==> config.mk <==
export PLATFORM = asap7
export DESIGN_NAME = ifu_fetch
export DESIGN_NICKNAME = d
export VERILOG_FILES = /design/src/rtl/ifu_fetch.sv
export SDC_FILE = /design/constraint.sdc
export NUM_CORES = 1
export LEC_CHECK = 0
export BUFFER_PORTS_ARGS = -buffer_cell BUFx2_ASAP7_75t_R
export CORE_MARGIN = 1
export CORE_UTILIZATION = 45
export CORNER = WC
export DETAILED_ROUTE_END_ITERATION = 6
export PLACE_DENSITY = 0.74
export SYNTH_ARGS = -nofsm -noshare
export SYNTH_HDL_FRONTEND = slang
export SYNTH_SLANG_ARGS = --single-unit
==> constraint.sdc <==
# times in ps, capacitances in fF
create_clock -name clk -period 740 [get_ports clk]
set_input_delay 74 -clock clk [delete_from_list [all_inputs] [get_ports clk]]
set_output_delay 74 -clock clk [all_outputs]
set_load 2 [all_outputs]
==> src/rtl/ifu_fetch.sv <==
// Instruction fetch stage: owns the PC, issues one imem read at a time and
// hands {inst, pc, fault} to the core over a valid/ready handshake.
module ifu_fetch #(
  parameter int unsigned          XLEN     = 32,
  parameter logic [XLEN-1:0]      RESET_PC = 32'h8000_0000
) (
  input  logic            clk,
  input  logic            rst,
  output logic            imem_req_valid,
  input  logic            imem_req_ready,
  output logic [XLEN-1:0] imem_req_addr,
  input  logic            imem_rsp_valid,
  input  logic [31:0]     imem_rsp_data,
  input  logic            imem_rsp_err,
  input  logic            redirect_valid,
  input  logic [XLEN-1:0] redirect_pc,
  output logic            inst_valid,
  input  logic            inst_ready,
  output logic [31:0]     inst,
  output logic [XLEN-1:0] pc,
  output logic            inst_fault
);

  typedef enum logic [1:0] {
    S_REQ,
    S_WAIT,
    S_OUT
  } state_t;

  state_t          state, state_nxt;
  logic [XLEN-1:0] fetch_pc, fetch_pc_nxt;
  logic            drop, drop_nxt;
  logic            latch_rsp;
  logic            req_fire;
  logic [XLEN-1:0] redirect_aligned;

  assign redirect_aligned = redirect_pc & ~XLEN'(3);
  assign req_fire         = imem_req_valid & imem_req_ready;
  assign imem_req_addr    = fetch_pc;

  always_ff @(posedge clk or negedge rst) begin
    if (!rst) state <= S_REQ;
    else      state <= state_nxt;
  end

  // Redirect takes priority in every state; a redirect that races an
  // in-flight request marks exactly one response for discard via drop.
  always_comb begin
    state_nxt    = state;
    fetch_pc_nxt = fetch_pc;
    drop_nxt     = drop;
    latch_rsp    = 1'b0;
    case (state)
      S_REQ: begin
        if (redirect_valid) fetch_pc_nxt = redirect_aligned;
        if (req_fire) begin
          state_nxt = S_WAIT;
          drop_nxt  = redirect_valid;
        end
      end
      S_WAIT: begin
        if (redirect_valid) begin
          fetch_pc_nxt = redirect_aligned;
          if (imem_rsp_valid) begin
            state_nxt = S_REQ;
            drop_nxt  = 1'b0;
          end else begin
            drop_nxt  = 1'b1;
          end
        end else if (imem_rsp_valid) begin
          if (drop) begin
            drop_nxt  = 1'b0;
            state_nxt = S_REQ;
          end else begin
            latch_rsp = 1'b1;
            state_nxt = S_OUT;
          end
        end
      end
      S_OUT: begin
        if (redirect_valid) begin
          fetch_pc_nxt = redirect_aligned;
          state_nxt    = S_REQ;
        end else if (inst_ready) begin
          fetch_pc_nxt = pc + XLEN'(4);
          state_nxt    = S_REQ;
        end
      end
      default: state_nxt = S_REQ;
    endcase
  end

  always_comb begin
    inst_valid = (state == S_OUT);
  end

  // Request valid is registered so it stays low for the first cycle after
  // reset release even though the state is already REQ.
  always_ff @(posedge clk or negedge rst) begin
    if (!rst) begin
      fetch_pc       <= RESET_PC;
      drop           <= 1'b0;
      imem_req_valid <= 1'b0;
      inst           <= '0;
      pc             <= RESET_PC;
      inst_fault     <= 1'b0;
    end else begin
      fetch_pc       <= fetch_pc_nxt;
      drop           <= drop_nxt;
      imem_req_valid <= (state_nxt == S_REQ);
      if (latch_rsp) begin
        inst       <= imem_rsp_err ? '0 : imem_rsp_data;
        pc         <= fetch_pc;
        inst_fault <= imem_rsp_err;
      end
    end
  end

endmodule

==> results of run 1 <==
==> registers in the layout (all words and copies together), names as in the netlist <==
signal,cells
pc,32
state,2
drop,1
inst,32
imem_req_addr,32
inst_fault,1
imem_req_valid,1
==> critical path: stages (launching register included) <==
cell and delay, ps:
DFFASRHQNx1 118, OR5x1 102, OR4x1 111, OR5x1 100, OR5x1 76, OA211x2 57
==> layer usage <==
layer,track usage,routed length [um],vias up
M7,0,0,-
M6,0,0,0
M5,0.0316,88,0
M4,0.0325,241,89
M3,0.183,878,468
M2,0.227,661,3419
M1,-,-,2309
==> Yosys cell counts (13+ instances only) <==
cell type	n	area [um^2]
AND3x1	44	3.85
AO21x1	50	4.37
AOI21x1	13	1.52
BUFx2	37	2.70
DFFASRHQNx1	101	38.3
INVx1	117	5.12
NAND2x1	43	3.76
OA211x2	15	1.75
OA21x2	43	4.39
OR3x1	17	1.49
OR4x1	15	1.53
OR5x1	13	1.52
==> power groups by stage <==
stage          Combinational (uW)  Sequential (uW)  Clock (uW)
5_1_grt                       251              231        74.7
3_5_place_dp                  238              231           0
3_3_place_gp                  236              230           0
2_1_floorplan                 175              220           0
6_report                      238              228        70.2
4_1_cts                       240              227        70.5
==> logic make-up after synthesis <==
group,after synthesis,share of synthesized area
AO/OA/AOI/OAI,152,0.210
other,1,0.000552
buffers and inverters,158,0.105
XOR/XNOR,8,0.0162
flip-flops,101,0.483
AND/OR/NAND/NOR,157,0.184
==> metrics by stage <==
| stage | hold slack [ps] | total power (uW) |
|---|---|---|
| 4_1_cts | 4.08 | 537 |
| 3_3_place_gp | 86.6 | 465 |
| 2_1_floorplan | 31.2 | 395 |
| 3_5_place_dp | 88.6 | 469 |
| 6_report | 8.17 | 536 |
| 5_1_grt | 0.533 | 557 |
==> cell type report <==
type / instances / area, um^2 / area share
timing repair buffer: 176 / 12.9 / 0.132
multi-input combinational: 317 / 32.6 / 0.332
clock inverter: 6 / 0.744 / 0.00759
sequential: 101 / 38.3 / 0.391
inverter: 117 / 5.12 / 0.0522
clock buffer: 10 / 1.12 / 0.0115
tap: 96 / 2.80 / 0.0286
tie: 101 / 4.42 / 0.0451
==> worst paths after layout <==
kind,startpoint,end,slack (ps),depth (start not counted)
max,pc[6],imem_req_addr[26],168,5
min,redirect_pc[14],imem_req_addr[14],8,3
max reg2reg,pc[6],imem_req_addr[26],168,5
min reg2reg,drop,drop,88,1
max in group asynchronous,rst,pc[22],513,2
min in group asynchronous,rst,pc[0],10,1
==> timing repair <==
| action | CTS | global route |
|---|---|---|
| gates resized for setup | 0 | 0 |
| hold endpoints to repair | 0 | 1 |
| hold buffers | 0 | 1 |
==> flow_summary.ini, run 1 <==
[floorplanning]
io_pins = 170
core_um2 = 171
die_area_um2 = 233
die_y_um = 15.3
rows = 48
dieWidth_um = 15.3
start_util = 0.462

[sta]
slew_violations = 0
rsz0062_at_grt = no
setup_ws_ps = 168
hold_violations = 0
finalSetupViolCount = 0
fin_skew_ps = 8.55
fmax_mhz = 1750
setup_tns_ps = 0
min_period_ps = 572
slew_headroom = 0.168
worst_pin_slew_ps = 266
finalCritPeriodShare = 0.773

[worst_setup_path]
crit_path_end_kind = flip-flop
critPathRequiredTime_ps = 832
crit_path_max_fanout = 10
criticalPathCategory = flip-flop to flip-flop
cp.arrival_ps = 664
crit_path_start_kind = flip-flop

[clock_tree]
clockRootBuffer = BUFx4
cts_tree = done
cts_buffer_depth = 2
clk_latency_ps = 99
cts_buffers = 9
clock_sinks = 101
postCtsSetupBuffers = 0
htree_num_levels = 3
clk_pin_slew_worst_paths_ps = 47

[pwr]
power_leakage_uw = 0.866
power_density_nw_per_um2 = 5470
clock_power_share = 0.131
pwr-share-seq = 0.425
combPwrFrac = 0.445
swShare = 0.399
peakVddDrop_v = 0.00142
switchingPower_uw = 214
internal-power_uw = 321

[placed_design]
place.gp.congestion = 0.573
dp_hpwl_um = 1360
numPortBuffers = 167
dpl-instance-area_um2 = 96.0
place_ws_ps = 178
place_inst = 907

[finish]
fillers = 907
drive_above_1_share = 0.330
final_cell_mix = 172 x BUFx2, 117 x INVx1, 101 x DFFASRHQNx1, 101 x TIEHIx1, 50 x AO21x1
utilization = 0.571
final_common_cell = BUFx2
syn2layout_area_growth_pct = 23.6
final_area_um2 = 97.9
antenna_cells = 0
final_cells = 924
fin_nets = 894

[global_routing]
grt_max_degree = 65
grt_usage = 0.0962
grt_pass1_vias = 5731
grt_pass1_wl_um = 2880
grt-ovfl-total = 0

[synth]
netlist_area_um2 = 79.2
synthCells = 577
synth_warnings = 1
synth.avg_cell_area_um2 = 0.137
ys_seq_elements = 101
synth_cell_type_count = 31
seq_area_frac_synth = 0.483
ys_dominant_reg_cell = DFFASRHQNx1
async_flop_share = 1.00

[routing]
drt_first_pass_iters = 4
via_per_inst = 6.80
wire_per_inst_um = 2.02
ant_nets = 0
drtIter0Drc = 227
vias = 6285
wl_um = 1870
drc_errors = 0

[worst_hold_path]
min_path_type = input port to flip-flop

[job]
drv_cap = 0

[run_status]
outcome = finished clean
No activity file was read; power rests on OpenSTA's default activity.
==> run 2: changes to the inputs <==
--- a/config.mk
+++ b/config.mk
@@ -10,7 +10,7 @@
 export CORE_UTILIZATION = 45
 export CORNER = WC
 export DETAILED_ROUTE_END_ITERATION = 6
-export PLACE_DENSITY = 0.74
+export PLACE_DENSITY = 0.77
 export SYNTH_ARGS = -nofsm -noshare
 export SYNTH_HDL_FRONTEND = slang
 export SYNTH_SLANG_ARGS = --single-unit
==> constraint.sdc (replaced) <==
# times in ps, capacitances in fF
create_clock -name clk -period 480 [get_ports clk]
set_input_delay 48 -clock clk [delete_from_list [all_inputs] [get_ports clk]]
set_output_delay 48 -clock clk [all_outputs]
set_load 2 [all_outputs]
==> run 2 against run 1 <==
The run now ends with negative setup slack unresolved. Design area increased by 6.6%. Clock skew decreased by 0.12 ps. Critical path depth grew 1. Sequential share of layout area down 2.4 points. Worst hold slack worse by 4.4 ps. Critical endpoint is now imem_req_addr[20]. Utilization up 3.8 points. Clock power rose by 54%. Register-to-register slack got worse by 170 ps. Sequential cell count stayed put. Setup slack got worse by 170 ps.
==> flow_summary.ini, run 2 (synthesis gave the netlist of run 1 again) <==
[worst_setup_path]
crit_path_max_fanout = 5
crit_top_cell = OR5x1
slowest_stage = DFFASRHQNx1
cp_cell_sequence = OR5x1, OR4x2, BUFx6f, OR5x1, XNOR2x2, AOI221x1
crit_buf_inv = 1
cp.arrival_ps = 550
critPathRequiredTime_ps = 543
slowest_delay_ps = 97
crit_family = simple AND/OR/NAND/NOR gates
crit_path_start_kind = flip-flop
r2r_slack_ps = -7
crit_path_end_kind = flip-flop
criticalPathCategory = flip-flop to flip-flop

[sta]
finalSetupViolCount = 2
hold_violations = 0
min_period_ps = 487
finalCritPeriodShare = 1.01
fmax_mhz = 2050
fin_skew_ps = 8.43
setup_ws_ps = -6.97
rsz0062_at_grt = yes
slew_headroom = 0.299
worst_pin_slew_ps = 224
slew_violations = 0

[finish]
final_cells = 1009
final_common_cell = BUFx2
final_cell_mix = 248 x BUFx2, 117 x INVx1, 101 x DFFASRHQNx1, 101 x TIEHIx1, 50 x AO21x1
drive_above_1_share = 0.393
fin_nets = 979
utilization = 0.609
syn2layout_area_growth_pct = 31.7
antenna_cells = 0
final_area_um2 = 104

[pwr]
peakVddDrop_v = 0.00238
power_leakage_uw = 0.975
power_density_nw_per_um2 = 8250

[routing]
ant_nets = 0
wire_per_inst_um = 1.90
wl_um = 1920
drc_errors = 0
drtIter0Drc = 132
route.m3.wl_um = 878
via_per_inst = 6.52
topRoutingLayerUsed = M5
m4_length_um = 260
wl_m2_um = 693
vias = 6579
drt_first_pass_iters = 3

[global_routing]
grt-ovfl-total = 0
grt_usage = 0.0995
grt_pass1_wl_um = 2970
grt_max_degree = 61
grt_pass1_vias = 6099

[floorplanning]
core_um2 = 171
start_util = 0.462
die_y_um = 15.3
io_pins = 170
die_area_um2 = 233
dieWidth_um = 15.3
rows = 48

[clock_tree]
htree_num_levels = 3
cts_buffers = 9
clockRootBuffer = BUFx4
cts_buffer_depth = 2
clk_pin_slew_worst_paths_ps = 45
clk_latency_ps = 98
clock_sinks = 101
cts_tree = done

[placed_design]
numPortBuffers = 167
place_inst = 949
place.gp.congestion = 0.567
place_ws_ps = -14.3
dpl-instance-area_um2 = 99.4
dp_hpwl_um = 1390

[job]
drv_cap = 0

[run_status]
outcome = finished, violations left
violations = negative setup slack

[worst_hold_path]
min_path_type = input port to flip-flop
## run 2: changes by cell type in the layout (fill, tap and decap cells not counted), moves of 2 or more
cell,previous run,this run
BUFx2,172,248
BUFx3,3,7
BUFx6f,0,4
INVx3,1,3
INVx4,4,2
## run 2: stage by stage
| step | hold WS [ps] | power [uW] | TNS [ps] |
|---|---|---|---|
| global placement | 88.5 | 749 | -14.0 |
| detailed placement | 89.9 | 751 | -27.4 |
| floorplan | 5.16 | 609 | -226 |
| global route | 1.33 | 892 | -50.6 |
| finish | 3.76 | 861 | -10.9 |
| CTS | 0.0259 | 861 | -13.4 |
## run 2: worst paths after layout
path | cells past startpoint | start | end
setup / recovery | 6 | pc[4] | imem_req_addr[20]
hold / removal | 4 | redirect_pc[27] | imem_req_addr[27]
setup reg to reg | 6 | pc[4] | imem_req_addr[20]
hold reg to reg | 1 | drop | drop
max in group asynchronous | 3 | rst | inst[9]
min in group asynchronous | 2 | rst | imem_req_addr[6]
## run 2: area by class of cell
cell class	count	area [um^2]
Sequential cell	101	38.3
Tie cell	101	4.42
Timing Repair Buffer	261	19.5
Inverter	117	5.12
Fill cell	915	67.1
Clock inverter	5	0.394
Multi-Input combinational cell	317	32.6
Clock buffer	11	1.30
Tap cell	96	2.80
## run 2: worst min-delay path: cells and delay by family
family                 cells  cell delay (ps)
and+or+nand+nor            1               32
buffers and inverters      2               32
AOI/OAI and AO/OA          1               17
## run 2: routing by layer
metal,track usage,vias to the layer above
M7,0,-
M6,0,0
M5,0.0306,0
M4,0.0364,86
M3,0.186,487
M2,0.238,3527
M1,-,2479
## run 2: repair_timing
item	in CTS	in global routing
pin swaps	3	3
endpoints found under the setup margin	6	8
hold endpoints to repair	92	4
resized for setup	2	3
hold buffers	39	4
setup buffers	1	0
## run 2: power breakdown
group	total (uW)	internal [uW]	switching (uW)	leakage, uW
sequential	326	280	46.2	0.245
clock	108	42.6	65.1	0.0284
combinational	427	203	223	0.702
==> run 3: changes to the inputs <==
==> constraint.sdc (replaced) <==
# times in ps, capacitances in fF
create_clock -name clk -period 480 [get_ports clk]
set_input_delay 24 -clock clk [delete_from_list [all_inputs] [get_ports clk]]
set_output_delay 24 -clock clk [all_outputs]
set_load 2 [all_outputs]
==> run 3 against run 2 <==
The run still ends with negative setup slack unresolved. Register-to-register slack improved by 5 ps. Sequential power barely moved. Combinational power rose by 3%. Die area did not move. Clock skew barely moved. Sequential cell count did not move. Non-clock buffer count rose by 67. Clock power barely moved. Worst hold slack improved by 3.2 ps. Maximum frequency rose by 1.0%. Critical endpoint is now imem_req_addr[25].
==> flow_summary.ini, run 3 (synthesis gave the netlist of run 1 again) <==
[clock_tree]
cts_tree = done
clock_sinks = 101
clk_pin_slew_worst_paths_ps = 47
clk_latency_ps = 102
cts_buffer_depth = 2
clockRootBuffer = BUFx4
htree_num_levels = 3
cts_buffers = 9

[worst_setup_path]
crit_path_start_kind = flip-flop
cp.arrival_ps = 547
r2r_slack_ps = -2
crit_path_end_kind = flip-flop
crit_path_max_fanout = 5
criticalPathCategory = flip-flop to flip-flop
slowest_delay_ps = 101
r2r_start = pc[2]
rr_worst_depth = 6
crit_top_cell = OR5x1
rr_endpoint = imem_req_addr[25]
slowest_stage = DFFASRHQNx1
cp_cell_sequence = OR5x1, OR4x1, OR5x1, BUFx3, XNOR2x2, AOI221x1
critPathRequiredTime_ps = 545

[finish]
fillers = 863
syn2layout_area_growth_pct = 38.5
final_area_um2 = 110
fin_nets = 1046
drive_above_1_share = 0.434
antenna_cells = 0
final_common_cell = BUFx2
utilization = 0.640
multi_input_area_um2 = 32.6
seq_area_um2 = 38.3
final_cell_mix = 315 x BUFx2, 117 x INVx1, 101 x DFFASRHQNx1, 101 x TIEHIx1, 50 x AO21x1

[routing]
wl_m2_um = 700
ant_nets = 0
drtIter0Drc = 206
via_per_inst = 6.51
drt_first_pass_iters = 4
wire_per_inst_um = 1.91
route.m3.wl_um = 965
wl_um = 2050
drc_errors = 0
vias = 7006
m4_length_um = 293

[floorplanning]
die_area_um2 = 233
core_um2 = 171
start_util = 0.462
dieWidth_um = 15.3
die_y_um = 15.3
rows = 48
io_pins = 170

[sta]
hold_violations = 0
min_period_ps = 482
slew_violations = 0
slew_headroom = 0.405
finalCritPeriodShare = 1.00
fin_skew_ps = 8.41
rsz0062_at_grt = yes
fmax_mhz = 2070
worst_pin_slew_ps = 190
finalSetupViolCount = 2
setup_ws_ps = -2.00

[worst_hold_path]
hold_end = imem_req_addr[9]
min_path_type = input port to flip-flop
min_from = redirect_pc[9]
hold_path_depth = 5

[pwr]
power_leakage_uw = 1.04
power_density_nw_per_um2 = 7940
peakVddDrop_v = 0.00225
power_uw = 872

[placed_design]
dpl-instance-area_um2 = 99.5
place.gp.congestion = 0.559
place_ws_ps = -7.92
dp_hpwl_um = 1410
numPortBuffers = 167

[global_routing]
grt_pass1_vias = 6621
grt_usage = 0.109
grt_pass1_wl_um = 3220
grt_max_degree = 54
grt-ovfl-total = 0

[job]
drv_cap = 0

[run_status]
violations = negative setup slack
outcome = finished, violations left
-- run 3: cell type report --
cell class              count  share of cell area
clock buffers               9             0.00837
clock inverters             7              0.0101
inverters                 117              0.0466
multi-input cells         317               0.297
flip-flops and latches    101               0.349
well taps                  96              0.0255
tie cells                 101              0.0403
repair buffers            328               0.223
-- run 3: what timing repair did --
action	4_1_cts	5_1_grt
setup buffers	1	1
hold buffers	105	4
pin swaps	4	2
endpoints found under the hold margin	114	4
setup endpoints to repair	3	6
-- run 3: power by group --
| part | total, uW | internal (uW) | leakage, uW | switching, uW |
|---|---|---|---|---|
| sequential | 326 | 280 | 0.245 | 45.7 |
| combinational | 440 | 210 | 0.769 | 228 |
| clock | 106 | 34.1 | 0.0264 | 72.2 |
| total | 872 | 524 | 1.04 | 346 |
-- run 3: critical path: cells and delay by family, from the launching register on --
kind            cells  cell delay (ps)
simple gates        3              247
flops               1              101
xor+xnor            1               40
buf+inv             1               36
compound gates      1               22
-- run 3: routing by layer --
layer	vias to the layer above	part of all wire	global-route usage
M1	2613	-	-
M2	3723	0.34	0.245
M3	580	0.47	0.214
M5	0	0.046	0.0381
M6	0	0	0
M7	-	0	0
M4	90	0.14	0.0364
-- run 3: stage by stage --
stage                     setup TNS [ps]  cells  hold WS, ps
after global placement                 0    949         66.7
after detailed placement           -13.3    949         67.8
after floorplan                     -226    677        -18.8
final                              -3.51   1076         6.96
after CTS                          -2.80   1071        0.508
after global routing               -46.8   1076        0.720
-- run 3: worst max path at each step --
stage / startpoint / end / cells past startpoint
floorplan: pc[5] / imem_req_addr[26] / 7
global placement: pc[4] / imem_req_addr[26] / 5
detailed placement: pc[4] / imem_req_addr[25] / 6
CTS: pc[2] / imem_req_addr[25] / 6
global route: pc[2] / imem_req_addr[25] / 6
finish: pc[2] / imem_req_addr[25] / 6
